$ cat src/rtl/dmem_port_arbiter.sv
// Two-requester arbiter for one data-RAM port: zero-latency command mux, round-robin
// grants locked across stalls, in-order read-response routing via an ID FIFO.
// Define DMEM_ARB_FIXED_PRIO_EN to replace round-robin with fixed r0-first priority.
module dmem_port_arbiter #(
   parameter int unsigned ADDR_W  = 15,
   parameter int unsigned MAX_OUT = 4
) (
   input  logic                             clk,
   input  logic                             rstf,
   input  logic                             r0_cmd_valid,
   output logic                             r0_cmd_ready,
   input  logic                             r0_cmd_we,
   input  logic [ADDR_W-1:0]                r0_cmd_addr,
   input  logic [31:0]                      r0_cmd_data,
   input  logic [3:0]                       r0_cmd_mask,
   output logic                             r0_rsp_valid,
   output logic [31:0]                      r0_rsp_data,
   input  logic                             r1_cmd_valid,
   output logic                             r1_cmd_ready,
   input  logic                             r1_cmd_we,
   input  logic [ADDR_W-1:0]                r1_cmd_addr,
   input  logic [31:0]                      r1_cmd_data,
   input  logic [3:0]                       r1_cmd_mask,
   output logic                             r1_rsp_valid,
   output logic [31:0]                      r1_rsp_data,
   output logic                             m_cmd_valid,
   input  logic                             m_cmd_ready,
   output logic                             m_cmd_we,
   output logic [ADDR_W-1:0]                m_cmd_addr,
   output logic [31:0]                      m_cmd_data,
   output logic [3:0]                       m_cmd_mask,
   input  logic                             m_rsp_valid,
   input  logic [31:0]                      m_rsp_data,
   output logic                             err_orphan,
   output logic [$clog2(MAX_OUT+1)-1:0]     outstanding
);

   localparam int unsigned CNT_W = $clog2(MAX_OUT + 1);
   localparam int unsigned PTR_W = (MAX_OUT > 1) ? $clog2(MAX_OUT) : 1;

   logic [CNT_W-1:0]   cnt_q, cnt_d;
   logic [PTR_W-1:0]   wr_ptr_q, wr_ptr_d, rd_ptr_q, rd_ptr_d;
   logic [MAX_OUT-1:0] id_mem_q, id_mem_d;
   logic               lock_q, lock_d, lock_sel_q, lock_sel_d;
   logic               err_q, err_d;
`ifndef DMEM_ARB_FIXED_PRIO_EN
   logic               rr_q, rr_d;
`endif

   logic full, elig0, elig1, cand0, cand1;
   logic sel, sel_elig, hs, push, pop, head;

   function automatic logic [PTR_W-1:0] ptr_inc(input logic [PTR_W-1:0] p);
      return (p == PTR_W'(MAX_OUT - 1)) ? '0 : p + PTR_W'(1);
   endfunction

   // Reads are held off while every ID slot is in use; writes never need a slot.
   assign full  = (cnt_q == CNT_W'(MAX_OUT));
   assign elig0 = r0_cmd_we | ~full;
   assign elig1 = r1_cmd_we | ~full;
   assign cand0 = r0_cmd_valid & elig0;
   assign cand1 = r1_cmd_valid & elig1;

   always_comb begin
      sel = cand1;
      if (lock_q) begin
         sel = lock_sel_q;
      end else if (cand0 & cand1) begin
`ifdef DMEM_ARB_FIXED_PRIO_EN
         sel = 1'b0;
`else
         sel = rr_q;
`endif
      end
   end

   assign sel_elig     = sel ? elig1 : elig0;
   assign m_cmd_valid  = (sel ? r1_cmd_valid : r0_cmd_valid) & sel_elig;
   assign m_cmd_we     = sel ? r1_cmd_we   : r0_cmd_we;
   assign m_cmd_addr   = sel ? r1_cmd_addr : r0_cmd_addr;
   assign m_cmd_data   = sel ? r1_cmd_data : r0_cmd_data;
   assign m_cmd_mask   = sel ? r1_cmd_mask : r0_cmd_mask;
   assign r0_cmd_ready = m_cmd_ready & ~sel & sel_elig;
   assign r1_cmd_ready = m_cmd_ready &  sel & sel_elig;

   assign hs   = m_cmd_valid & m_cmd_ready;
   assign push = hs & ~m_cmd_we;
   assign pop  = m_rsp_valid & (cnt_q != '0);
   assign head = id_mem_q[rd_ptr_q];

   assign r0_rsp_valid = pop & ~head;
   assign r1_rsp_valid = pop &  head;
   assign r0_rsp_data  = m_rsp_data;
   assign r1_rsp_data  = m_rsp_data;
   assign err_orphan   = err_q;
   assign outstanding  = cnt_q;

   // Next-state: lock, rr pointer, ID FIFO and the sticky orphan flag.
   always_comb begin
      lock_d     = m_cmd_valid & ~m_cmd_ready;
      lock_sel_d = sel;
      err_d      = err_q | (m_rsp_valid & (cnt_q == '0));
      id_mem_d   = id_mem_q;
      wr_ptr_d   = wr_ptr_q;
      rd_ptr_d   = rd_ptr_q;
      cnt_d      = cnt_q;
`ifndef DMEM_ARB_FIXED_PRIO_EN
      rr_d       = hs ? ~sel : rr_q;
`endif
      if (push) begin
         id_mem_d[wr_ptr_q] = sel;
         wr_ptr_d           = ptr_inc(wr_ptr_q);
      end
      if (pop) begin
         rd_ptr_d = ptr_inc(rd_ptr_q);
      end
      case ({push, pop})
         2'b10:   cnt_d = cnt_q + CNT_W'(1);
         2'b01:   cnt_d = cnt_q - CNT_W'(1);
         default: cnt_d = cnt_q;
      endcase
   end

   always_ff @(posedge clk or negedge rstf) begin
      if (!rstf) begin
         cnt_q      <= '0;
         wr_ptr_q   <= '0;
         rd_ptr_q   <= '0;
         id_mem_q   <= '0;
         lock_q     <= 1'b0;
         lock_sel_q <= 1'b0;
         err_q      <= 1'b0;
`ifndef DMEM_ARB_FIXED_PRIO_EN
         rr_q       <= 1'b0;
`endif
      end else begin
         cnt_q      <= cnt_d;
         wr_ptr_q   <= wr_ptr_d;
         rd_ptr_q   <= rd_ptr_d;
         id_mem_q   <= id_mem_d;
         lock_q     <= lock_d;
         lock_sel_q <= lock_sel_d;
         err_q      <= err_d;
`ifndef DMEM_ARB_FIXED_PRIO_EN
         rr_q       <= rr_d;
`endif
      end
   end

endmodule

$ cat config.mk
export PLATFORM = asap7
export DESIGN_NAME = dmem_port_arbiter
export DESIGN_NICKNAME = d
export VERILOG_FILES = /design/src/rtl/dmem_port_arbiter.sv
export SDC_FILE = /design/constraint.sdc
export NUM_CORES = 1
export LEC_CHECK = 0
export ABC_AREA = 1
export BUFFER_PORTS_ARGS = -buffer_cell BUFx2_ASAP7_75t_R
export CORE_MARGIN = 1.5
export CORE_UTILIZATION = 25
export CORNER = BC
export CTS_CLUSTER_DIAMETER = 10
export DETAILED_ROUTE_END_ITERATION = 8
export PLACE_DENSITY = 0.64
export REMOVE_ABC_BUFFERS = 1
export SLEW_MARGIN = 20
export SYNTH_ARGS = -nofsm -noshare
export SYNTH_HDL_FRONTEND = slang
export SYNTH_SLANG_ARGS = --single-unit
$ cat constraint.sdc
# times in ps, capacitances in fF
create_clock -name clk -period 362 [get_ports clk]
set_input_delay 90.5 -clock clk [delete_from_list [all_inputs] [get_ports clk]]
set_output_delay 90.5 -clock clk [all_outputs]
set_load 3 [all_outputs]
Word level (Yosys, flattened, before mapping). Index checks and enable logic that the tools add are counted. W data, S select, Z words.

Flip-flop bits (word level): 15. Output and inout port bits: 125. Input bits: 142. Logic and storage cells: 63.

Reductions and logical operators: 4. Add/sub/neg operators: 4. Bitwise logic cells: 23. Muxes and demuxes: 16. Eq/ne operators: 5. $lt $le $gt $ge: 3.

Operators with widths (number): $mux W32 (1); $and A1 B1 Y1 (15); $mux W15 (1); $mux W1 (7); $eq A2 B2 Y1 const B (3); $lt A2 B3 Y1 const B (2); $pmux W3 S2 (1); $not A1 Y1 (5); $add A2 B1 Y2 const B (2); $bwmux W4 (1); $mux W2 (2); $mux W4 (1); $add A3 B1 Y3 const B (1); $eq A3 B3 Y1 const B (1); $logic_not A3 Y1 (1); $or A1 B1 Y1 (3); $reduce_bool A3 Y1 (1); $sub A3 B1 Y3 const B (1); $bmux W1 S2 (1); $demux W1 S2 (1); $eq A2 B1 Y1 const B (1); $ge A2 B1 Y1 const B (1); $reduce_bool A2 Y1 (1); $logic_and A1 B1 Y1 (1).

Longest topological paths before layout. Gate-level depths: netlist of run 1.

Word-level depth: 13. Gate-level depth with buffers: 12.

Worst setup path after synthesis of run 1. Ideal clock, no wire load.

Kind: input to output. From: input r1_cmd_valid. To: output m_cmd_data[15]. Buffers on the path: 2. Setup slack: 41.0 ps. Arrival: 230.5 ps. Cell stages on the path: 8. Cell sequence: AND2x2 INVx1 AOI21x1 AOI21x1 BUFx2 BUFx2 AND2x2 AO21x1.

Cells in the longest elaborated chain, start to end: 5.

Ends and longest elaborated chain: from (decl) (line 18) `input logic r1_cmd_valid,`; $and A1 B1 Y1 (*) (line 62) `assign cand1 = r1_cmd_valid & elig1;`; $and A1 B1 Y1 (line 68) `end else if (cand0 & cand1) begin`; $mux W1 (*) (line 68); $mux W1 (*) (line 66) `if (lock_q) begin`; $mux W32 (*) (line 81) `assign m_cmd_data = sel ? r1_cmd_data : r0_cmd_data;`; to (decl) (line 30) `output logic [31:0] m_cmd_data,`.

Mark *: on every way between the ends. The rest lies on a longest branch, timed or not.

Final worst setup path of run 1.
From: register cnt_q[0] (netlist: outstanding[0]). To: output m_cmd_addr[10].

Cells in the longest elaborated chain, start to end: 8.

Ends and longest elaborated chain: from (decl) (line 41) `logic [CNT_W-1:0] cnt_q, cnt_d;`; from (signal assigned) (line 137) `cnt_q <= cnt_d;`; $eq A3 B3 Y1 (*) (line 58) `assign full = (cnt_q == CNT_W'(MAX_OUT));`; $not A1 Y1 (*) (line 59, 60); $or A1 B1 Y1 (on tied branches) (line 59, 60); $and A1 B1 Y1 (on tied branches) (line 61, 62); $and A1 B1 Y1 (line 68); $mux W1 (*) (line 68); $mux W1 (*) (line 66); $mux W15 (*) (line 80) `assign m_cmd_addr = sel ? r1_cmd_addr : r0_cmd_addr;`; to (decl) (line 29) `output logic [ADDR_W-1:0] m_cmd_addr,`.

Marks and branches as above.

==> flow_summary.yaml, run 1 <==
synthesis:
  synth_compound_area_share_pct: 22.4
  syn_inst: 298
  ys_warn_count: 1
  syn_area_sq_um: 30.8
  synthAdderAreaFrac_pct: 0
  async_flop_share_pct: 100
  ys_ff_latch: 15
  synth_seq_area_share_pct: 18.5
  synth_comb_area_leader: "simple AND/OR/NAND/NOR gates"
  avgSynthCellArea_sq_um: 0.103
  ys.flop_type: "DFFASRHQNx1"
  synthDistinctLibCells: 27
  synth-simple-area-share_pct: 34.4
  synthXorXnorAreaFrac_pct: 2.65
worst_setup_path:
  crit_family: "simple AND/OR/NAND/NOR gates"
  r2r_end: "outstanding[1]$_DFFE_PN0P_"
  critical_path_buf_inv_count: 2
  path_max_fanout: 46
  endpoint_kind: "primary output"
  required_ps: 272
  worstSetupPathType: "reg2out"
  max_stage_delay_ps: 62
  critPathSlowestCell: "DFFASRHQNx1"
  critPathCapture: "m_cmd_addr[10]"
  r2r-start: "outstanding[0]$_DFFE_PN0P_"
  crit_path_frequent_cell: "AOI21x1"
  r2r_slack_ps: 84
  path_depth: 8
  start_kind: "flip-flop"
  crit_chain: "NAND2x2 -> NOR2x2 -> AOI21x1 -> AOI21x1 -> BUFx6f -> AND2x2 -> AO21x1 -> BUFx2"
  r2r_cells: 12
  cp_data_arrival_time_ps: 260
  setup.worst_path.start: "outstanding[0]$_DFFE_PN0P_"
clocking:
  cts_buffers: 3
  cts_setup_buffers: 0
  cts_tree: "done"
  clkSinkCount: 15
  hold_buffers: 0
  path_clk_slew_ps: 14
  clock_latency_ps: 37
  cts_max_level: 1
  clk_path_buf_depth: 2
  root_buffer: "BUFx4"
  cts_resized: 0
sta:
  hold_viol_final: 0
  finClkSkew_ps: 2.15
  tightestPinTransition_ps: 52.7
  maxSlewViolCount: 0
  post-route-period-util_pct: 96.8
  finalSetupTns_ps: 0
  slew_headroom_pct: 83.5
  max_freq_mhz: 2850
  whs_ps: 47.3
  setup_violations: 0
  fin_crit_ps: 350
  rsz0062_at_grt: "no"
min_path:
  min-delay-start: "rr_q$_DFFE_PN0P_"
  holdPathStages: 2
  hold_class: "reg2reg"
global_route:
  grt_max_degree: 47
  overflow: 0
  grt_first_pass_wirelength_microns: 1580
  grt_pass1_vias: 2937
  track_usage_pct: 6.27
detailed_routing:
  ant_nets: 0
  wl_microns: 1130
  drt-vias-per-instance: 5.94
  vias: 2921
  drc: 0
  firstDrtPassIters: 3
  first_iter_violations: 89
  wire_per_inst_microns: 2.30
finish:
  diodes: 0
  fin_cells: 492
  areaGrowthSynthToFinish_pct: 34.4
  final_util_pct: 34.6
  fin_nets: 555
  layout-drive-gt1-share_pct: 61.9
power_and_ir_drop:
  p_leak_nw: 24.1
  ir_worst_vdd_v: 0.00591
  power_density_nw_per_um2: 19700
placed_design:
  dp_cells: 488
  gp_congestion: 0.529
  portBuffers: 170
  dp_hpwl_microns: 1010
floorplanning:
  core_area_sq_um: 120
  die_x_microns: 14.1
  io_pins: 267
  floorplan.initialDensity_pct: 25.8
  die_h_microns: 14.1
  num_rows: 40
  die_area_sq_um: 199
run_status:
  status: "complete, no violations"
flow_run:
  cap_violations: 0
[Yosys cell counts (2+ instances only)]
cell,count,share of area [%]
NOR2x1,14,4.0
AO21x1,54,15
NAND2x2,5,2.4
AND2x2,56,16
NAND3x1,3,1.6
BUFx2,77,18
NAND2x1,16,4.5
OR4x1,2,0.66
XOR2x2,3,1.6
OAI21x1,8,3.0
DFFASRHQNx1,15,18
AO32x1,2,0.76
AOI21x1,6,2.3
OA21x2,3,0.99
NOR2x2,3,1.4
NAND3x2,2,1.9
INVx1,19,2.7
[cell usage in the layout, fill, tap and decap left out, types with 5 or more instances in the layout]
master	count
AND2x2	56
AO21x1	54
AOI21x1	6
BUFx2	170
DFFASRHQNx1	15
INVx1	19
NAND2x1	16
NAND2x2	5
NOR2x1	14
OAI21x1	8
TIEHIx1	15
[power breakdown]
part	internal (W)	total, W	switching (W)
sequential	0.000105	0.000141	0.0000359
combinational	0.000286	0.000618	0.000331
clock	0.0000383	0.0000588	0.0000205
total	0.000429	0.000817	0.000388
[sequential cells by signal (all words and copies together), names as in the netlist]
name / cells
rr_q: 1
id_mem_q: 4
outstanding: 3
err_orphan: 1
lock_q: 1
rd_ptr_q: 2
lock_sel_q: 1
wr_ptr_q: 2
[through the flow]
| step | power, W | setup WS (ps) | instance area [sq um] |
|---|---|---|---|
| detailed placement | 0.000766 | 26.1 | 40.8 |
| global placement | 0.000763 | 27.4 | 40.8 |
| finish | 0.000817 | 11.5 | 41.4 |
| floorplan | 0.000599 | -26.4 | 25.6 |
| CTS | 0.000825 | 13.7 | 41.4 |
| global route | 0.000851 | 2.54 | 41.4 |
[how the worst min path moves through the flow]
stage	to	slack (ps)
after CTS	err_orphan$_DFF_PN0_	47
after detailed placement	err_orphan$_DFF_PN0_	47
after global placement	err_orphan$_DFF_PN0_	46
after global routing	id_mem_q[1]$_DFFE_PN0P_	49
after floorplan	id_mem_q[3]$_DFFE_PN0P_	45
final	rr_q$_DFFE_PN0P_	47
[worst register-to-register path, stage delays in order, from the launching register on]
cell         delay [ps]
DFFASRHQNx1          62
NAND2x2              28
NOR2x2               14
AOI21x1              13
AOI21x1              12
BUFx3                24
NAND2x1              20
AOI21x1              20
NAND2x1              16
OAI21x1              17
NAND2x2              17
NOR2x1               13
NOR2x2                9
[final cells by class]
class | count | area (sq um)
inverter | 21 | 0.991
multi-input combinational | 183 | 18.3
fill | 574 | 78.2
timing repair buffer | 174 | 12.9
sequential | 15 | 5.69
tap | 80 | 2.33
tie | 15 | 0.656
clock buffer | 4 | 0.539
[kinds of logic (layout without fill, tap and decap cells)]
logic type / count (synthesis) / count (layout)
AO/OA/AOI/OAI: 73 / 73
XOR/XNOR: 5 / 5
buffers and inverters: 99 / 199
flip-flops: 15 / 15
other: 1 / 15
AND/OR/NAND/NOR: 105 / 105
[routing by layer]
metal  vias to the layer above  wire (microns)  part of all wire, %  global-route usage [%]
M1                        1091               -                    -                       -
M2                        1352             345                   30                    12.0
M3                         267             361                   32                    9.27
M4                         152             231                   20                    5.25
M5                          51             128                   11                    2.59
M6                           8              64                  5.7                    3.98
M7                           -               1                0.088                       0
No activity file was read; power rests on OpenSTA's default activity.
==> run 2: changes to the inputs <==
CELL_PAD_IN_SITES_DETAIL_PLACEMENT = 1   (was not set)
CELL_PAD_IN_SITES_GLOBAL_PLACEMENT = 1   (was not set)
CORE_UTILIZATION = 24   (was 25)
PLACE_DENSITY = 0.87   (was 0.64)
==> flow_summary.yaml, run 2 (same netlist as run 1, synthesis figures left out) <==
sta:
  setup_slack_ps: 9.25
  slew_headroom_pct: 79.2
  whs_ps: 47.8
  setup_violations: 0
  finClkSkew_ps: 1.72
  rsz0062_at_grt: "no"
  max_freq_mhz: 2830
  fin_crit_ps: 353
  post-route-period-util_pct: 97.4
  maxSlewViolCount: 0
  hold_viol_final: 0
  tightestPinTransition_ps: 66.4
detailed_routing:
  drt-vias-per-instance: 5.98
  firstDrtPassIters: 2
  wire_per_inst_microns: 2.55
  ant_nets: 0
  wl_microns: 1270
  vias: 2979
  drc: 0
  first_iter_violations: 38
worst_setup_path:
  cp_data_arrival_time_ps: 262
  crit_chain: "INVx4 -> NAND3x2 -> OAI21x1 -> OAI21x1 -> BUFx6f -> AO21x1 -> BUFx2"
  endpoint_kind: "primary output"
  critPathSlowestCell: "DFFASRHQNx1"
  path_max_fanout: 44
  start_kind: "flip-flop"
  max_stage_delay_ps: 60
  crit_path_frequent_cell: "OAI21x1"
  worstSetupPathType: "reg2out"
  required_ps: 272
finish:
  diodes: 0
  fin_nets: 559
  final_cell_mix: "170 x BUFx2, 56 x AND2x2, 54 x AO21x1, 19 x INVx1, 16 x NAND2x1"
  final_common_cell: "BUFx2"
  final_util_pct: 33.5
  largest-register: "id_mem_q"
  largest_reg_flops: 4
  final_area_sq_um: 41.8
  areaGrowthSynthToFinish_pct: 35.9
  layout-drive-gt1-share_pct: 62.3
global_route:
  overflow: 0
  track_usage_pct: 7.06
  grt_max_degree: 51
  grt_first_pass_wirelength_microns: 1840
  grt_pass1_vias: 3091
power_and_ir_drop:
  ir_worst_vdd_v: 0.00640
  p_leak_nw: 24.4
  p_total_w: 0.000839
  power_density_nw_per_um2: 20000
clocking:
  root_buffer: "BUFx4"
  clkSinkCount: 15
  clock_latency_ps: 38
  hold_buffers: 0
  cts_resized: 0
  path_clk_slew_ps: 14
  cts_max_level: 1
  clk_path_buf_depth: 2
  cts_setup_buffers: 0
  cts_tree: "done"
  cts_buffers: 3
floorplanning:
  die_x_microns: 14.3
  die_h_microns: 14.3
  core_area_sq_um: 125
  io_pins: 267
  die_area_sq_um: 205
  num_rows: 41
  floorplan.initialDensity_pct: 24.6
run_status:
  status: "complete, no violations"
placed_design:
  dp_worst_setup_slack_ps: 21.1
  postPlaceCellArea_sq_um: 41.0
  gp_congestion: 0.514
  portBuffers: 170
  dp_hpwl_microns: 1120
min_path:
  hold_class: "reg2reg"
flow_run:
  cap_violations: 0
[run 2: cell types whose count changed in the layout (fill, tap and decap cells not counted), sizes merged]
cell  previous run  this run
BUF            178       182
[run 2: final cells by class]
cell class	instances	area, sq um
Clock buffer	4	0.539
Fill cell	823	83.1
Inverter	21	0.991
Multi-Input combinational cell	183	18.3
Sequential cell	15	5.69
Tap cell	82	2.39
Tie cell	15	0.656
Timing Repair Buffer	178	13.3
[run 2: metal layers]
| metal | GRT usage, % | routed length (microns) |
|---|---|---|
| M7 | 0 | 0 |
| M6 | 4.50 | 80 |
| M5 | 3.91 | 144 |
| M4 | 6.07 | 227 |
| M3 | 10.7 | 438 |
| M2 | 12.2 | 376 |
[run 2: worst max-delay path: cells and delay by family (launching register included)]
kind	cells	cell delay, ps
simple gates	1	18
buf+inv	3	62
compound gates	3	63
flops	1	60
[run 2: power breakdown]
group	total, W	switching (W)	leakage [nW]	internal, W
Combinational	0.000644	0.000345	22.2	0.000299
Clock	0.0000603	0.0000219	0.457	0.0000384
Sequential	0.000134	0.0000298	1.75	0.000105
Total	0.000839	0.000397	24.4	0.000442
[run 2: final timing paths]
check,from,end,slack (ps),cells past startpoint
worst max register to register,outstanding[0]$_DFFE_PN0P_,outstanding[1]$_DFFE_PN0P_,87,12
worst min-delay path,id_mem_q[3]$_DFFE_PN0P_,id_mem_q[3]$_DFFE_PN0P_,48,2
worst min register to register,id_mem_q[3]$_DFFE_PN0P_,id_mem_q[3]$_DFFE_PN0P_,48,2
min in group asynchronous,rstf,outstanding[1]$_DFFE_PN0P_,57,1
worst max-delay path,outstanding[2]$_DFFE_PN0P_,m_cmd_data[13],9,7
max in group asynchronous,rstf,id_mem_q[0]$_DFFE_PN0P_,295,1
[run 2: through the flow]
step / std cells / TNS (ps)
floorplan: 234 / -39.6
global placement: 491 / 0
detailed placement: 491 / 0
CTS: 495 / 0
global route: 498 / 0
finish: 498 / 0
==> run 3: changes to the inputs <==
BUFFER_PORTS_ARGS = not set   (was -buffer_cell BUFx2_ASAP7_75t_R)
CORE_UTILIZATION = 25   (was 24)
DONT_BUFFER_PORTS = 1   (was not set)
PLACE_DENSITY = 0.59   (was 0.87)
clock period = 444 ps   (was 362 ps; I/O delays follow)
==> flow_summary.yaml, run 3 (same netlist as run 1, synthesis figures left out) <==
run_status:
  status: "complete, no violations"
clocking:
  cts_resized: 0
  clkSinkCount: 15
  cts_buffers: 3
  clock_latency_ps: 38
  cts_tree: "done"
  hold_buffers: 0
  root_buffer: "BUFx4"
  path_clk_slew_ps: 15
  cts_max_level: 1
  cts_setup_buffers: 0
  clk_path_buf_depth: 2
finish:
  areaGrowthSynthToFinish_pct: -6.25
  layout-drive-gt1-share_pct: 35.1
  final_util_pct: 24.1
  diodes: 0
  final_common_cell: "AND2x2"
  largest-register: "id_mem_q"
  final_cell_mix: "56 x AND2x2, 54 x AO21x1, 19 x INVx1, 16 x NAND2x1"
  fin_nets: 385
  fin_cells: 322
  largest_reg_flops: 4
global_route:
  overflow: 0
  track_usage_pct: 5.84
  grt_max_degree: 33
  grt_pass1_vias: 2181
  grt_first_pass_wirelength_microns: 1420
detailed_routing:
  ant_nets: 0
  drc: 0
  drt-vias-per-instance: 6.81
  first_iter_violations: 62
  wire_per_inst_microns: 3.29
  vias: 2192
  firstDrtPassIters: 3
  wl_microns: 1060
power_and_ir_drop:
  p_leak_nw: 16.5
  power_density_nw_per_um2: 19500
  ir_worst_vdd_v: 0.00445
worst_setup_path:
  cp_data_arrival_time_ps: 258
  path_max_fanout: 27
  setup.worst_path.start: "outstanding[2]$_DFFE_PN0P_"
  r2r_slack_ps: 152
  required_ps: 333
  r2r-start: "outstanding[0]$_DFFE_PN0P_"
  critPathCapture: "m_cmd_valid"
  r2r_end: "outstanding[1]$_DFFE_PN0P_"
  r2r_cells: 12
  worstSetupPathType: "reg2out"
  endpoint_kind: "primary output"
  start_kind: "flip-flop"
floorplanning:
  num_rows: 40
  die_h_microns: 14.1
  io_pins: 267
  floorplan.initialDensity_pct: 25.8
  die_x_microns: 14.1
  die_area_sq_um: 199
  core_area_sq_um: 120
sta:
  rsz0062_at_grt: "no"
  hold_viol_final: 0
  max_freq_mhz: 2710
  post-route-period-util_pct: 83.2
  maxSlewViolCount: 0
  whs_ps: 46.7
  finClkSkew_ps: 2.04
  setup_violations: 0
  finalSetupTns_ps: 0
  tightestPinTransition_ps: 57.8
  slew_headroom_pct: 81.9
  fin_crit_ps: 369
placed_design:
  portBuffers: 0
  gp_congestion: 0.510
  dp_cells: 318
  dp_hpwl_microns: 941
min_path:
  hold_class: "reg2reg"
flow_run:
  cap_violations: 0
[run 3: power by group]
group,switching [W],internal [W],total [W]
Clock,0.0000178,0.0000313,0.0000491
Combinational,0.000244,0.000155,0.000399
Sequential,0.0000293,0.0000852,0.000115
Total,0.000291,0.000271,0.000562
[run 3: final cells by class]
type                    count  area, sq um
inverters                  21        0.991
repair buffers              4        0.350
tie cells                  15        0.656
clock buffers               4        0.539
well taps                  80         2.33
fillers                   651         90.7
multi-input cells         183         18.3
flip-flops and latches     15         5.69
[run 3: worst min-delay path by stage]
stage,start,endpoint,depth (start not counted)
3_5_place_dp,id_mem_q[3]$_DFFE_PN0P_,id_mem_q[3]$_DFFE_PN0P_,2
4_1_cts,id_mem_q[3]$_DFFE_PN0P_,id_mem_q[3]$_DFFE_PN0P_,2
5_1_grt,id_mem_q[3]$_DFFE_PN0P_,id_mem_q[3]$_DFFE_PN0P_,2
6_report,id_mem_q[3]$_DFFE_PN0P_,id_mem_q[3]$_DFFE_PN0P_,2
2_1_floorplan,id_mem_q[3]$_DFFE_PN0P_,id_mem_q[3]$_DFFE_PN0P_,2
3_3_place_gp,id_mem_q[3]$_DFFE_PN0P_,id_mem_q[3]$_DFFE_PN0P_,2
[run 3: worst max-delay path: stages (launching register included)]
cell and delay [ps]:
DFFASRHQNx1 61, INVx4 17, NAND3x2 19, OAI21x1 11, AOI21x1 12, BUFx3 33, NAND2x1 18, NAND2x2 19
OA21x2 24
[run 3: through the flow]
stage / power, W / instance area, sq um / worst slack [ps]
after detailed placement: 0.000522 / 28.3 / 81.9
after floorplan: 0.000488 / 25.6 / 14.6
after CTS: 0.000570 / 28.9 / 72.4
after global routing: 0.000586 / 28.9 / 63.5
final: 0.000562 / 28.9 / 74.8
after global placement: 0.000519 / 28.3 / 84.1
[run 3: layer usage]
layer	wire, microns	global-route usage [%]	vias to the layer above	share of wire, %
M7	0	0	-	0
M6	81	4.80	2	7.7
M5	127	2.76	70	12
M4	221	5.53	147	21
M3	301	7.91	232	28
M2	325	10.6	990	31
M1	-	-	751	-
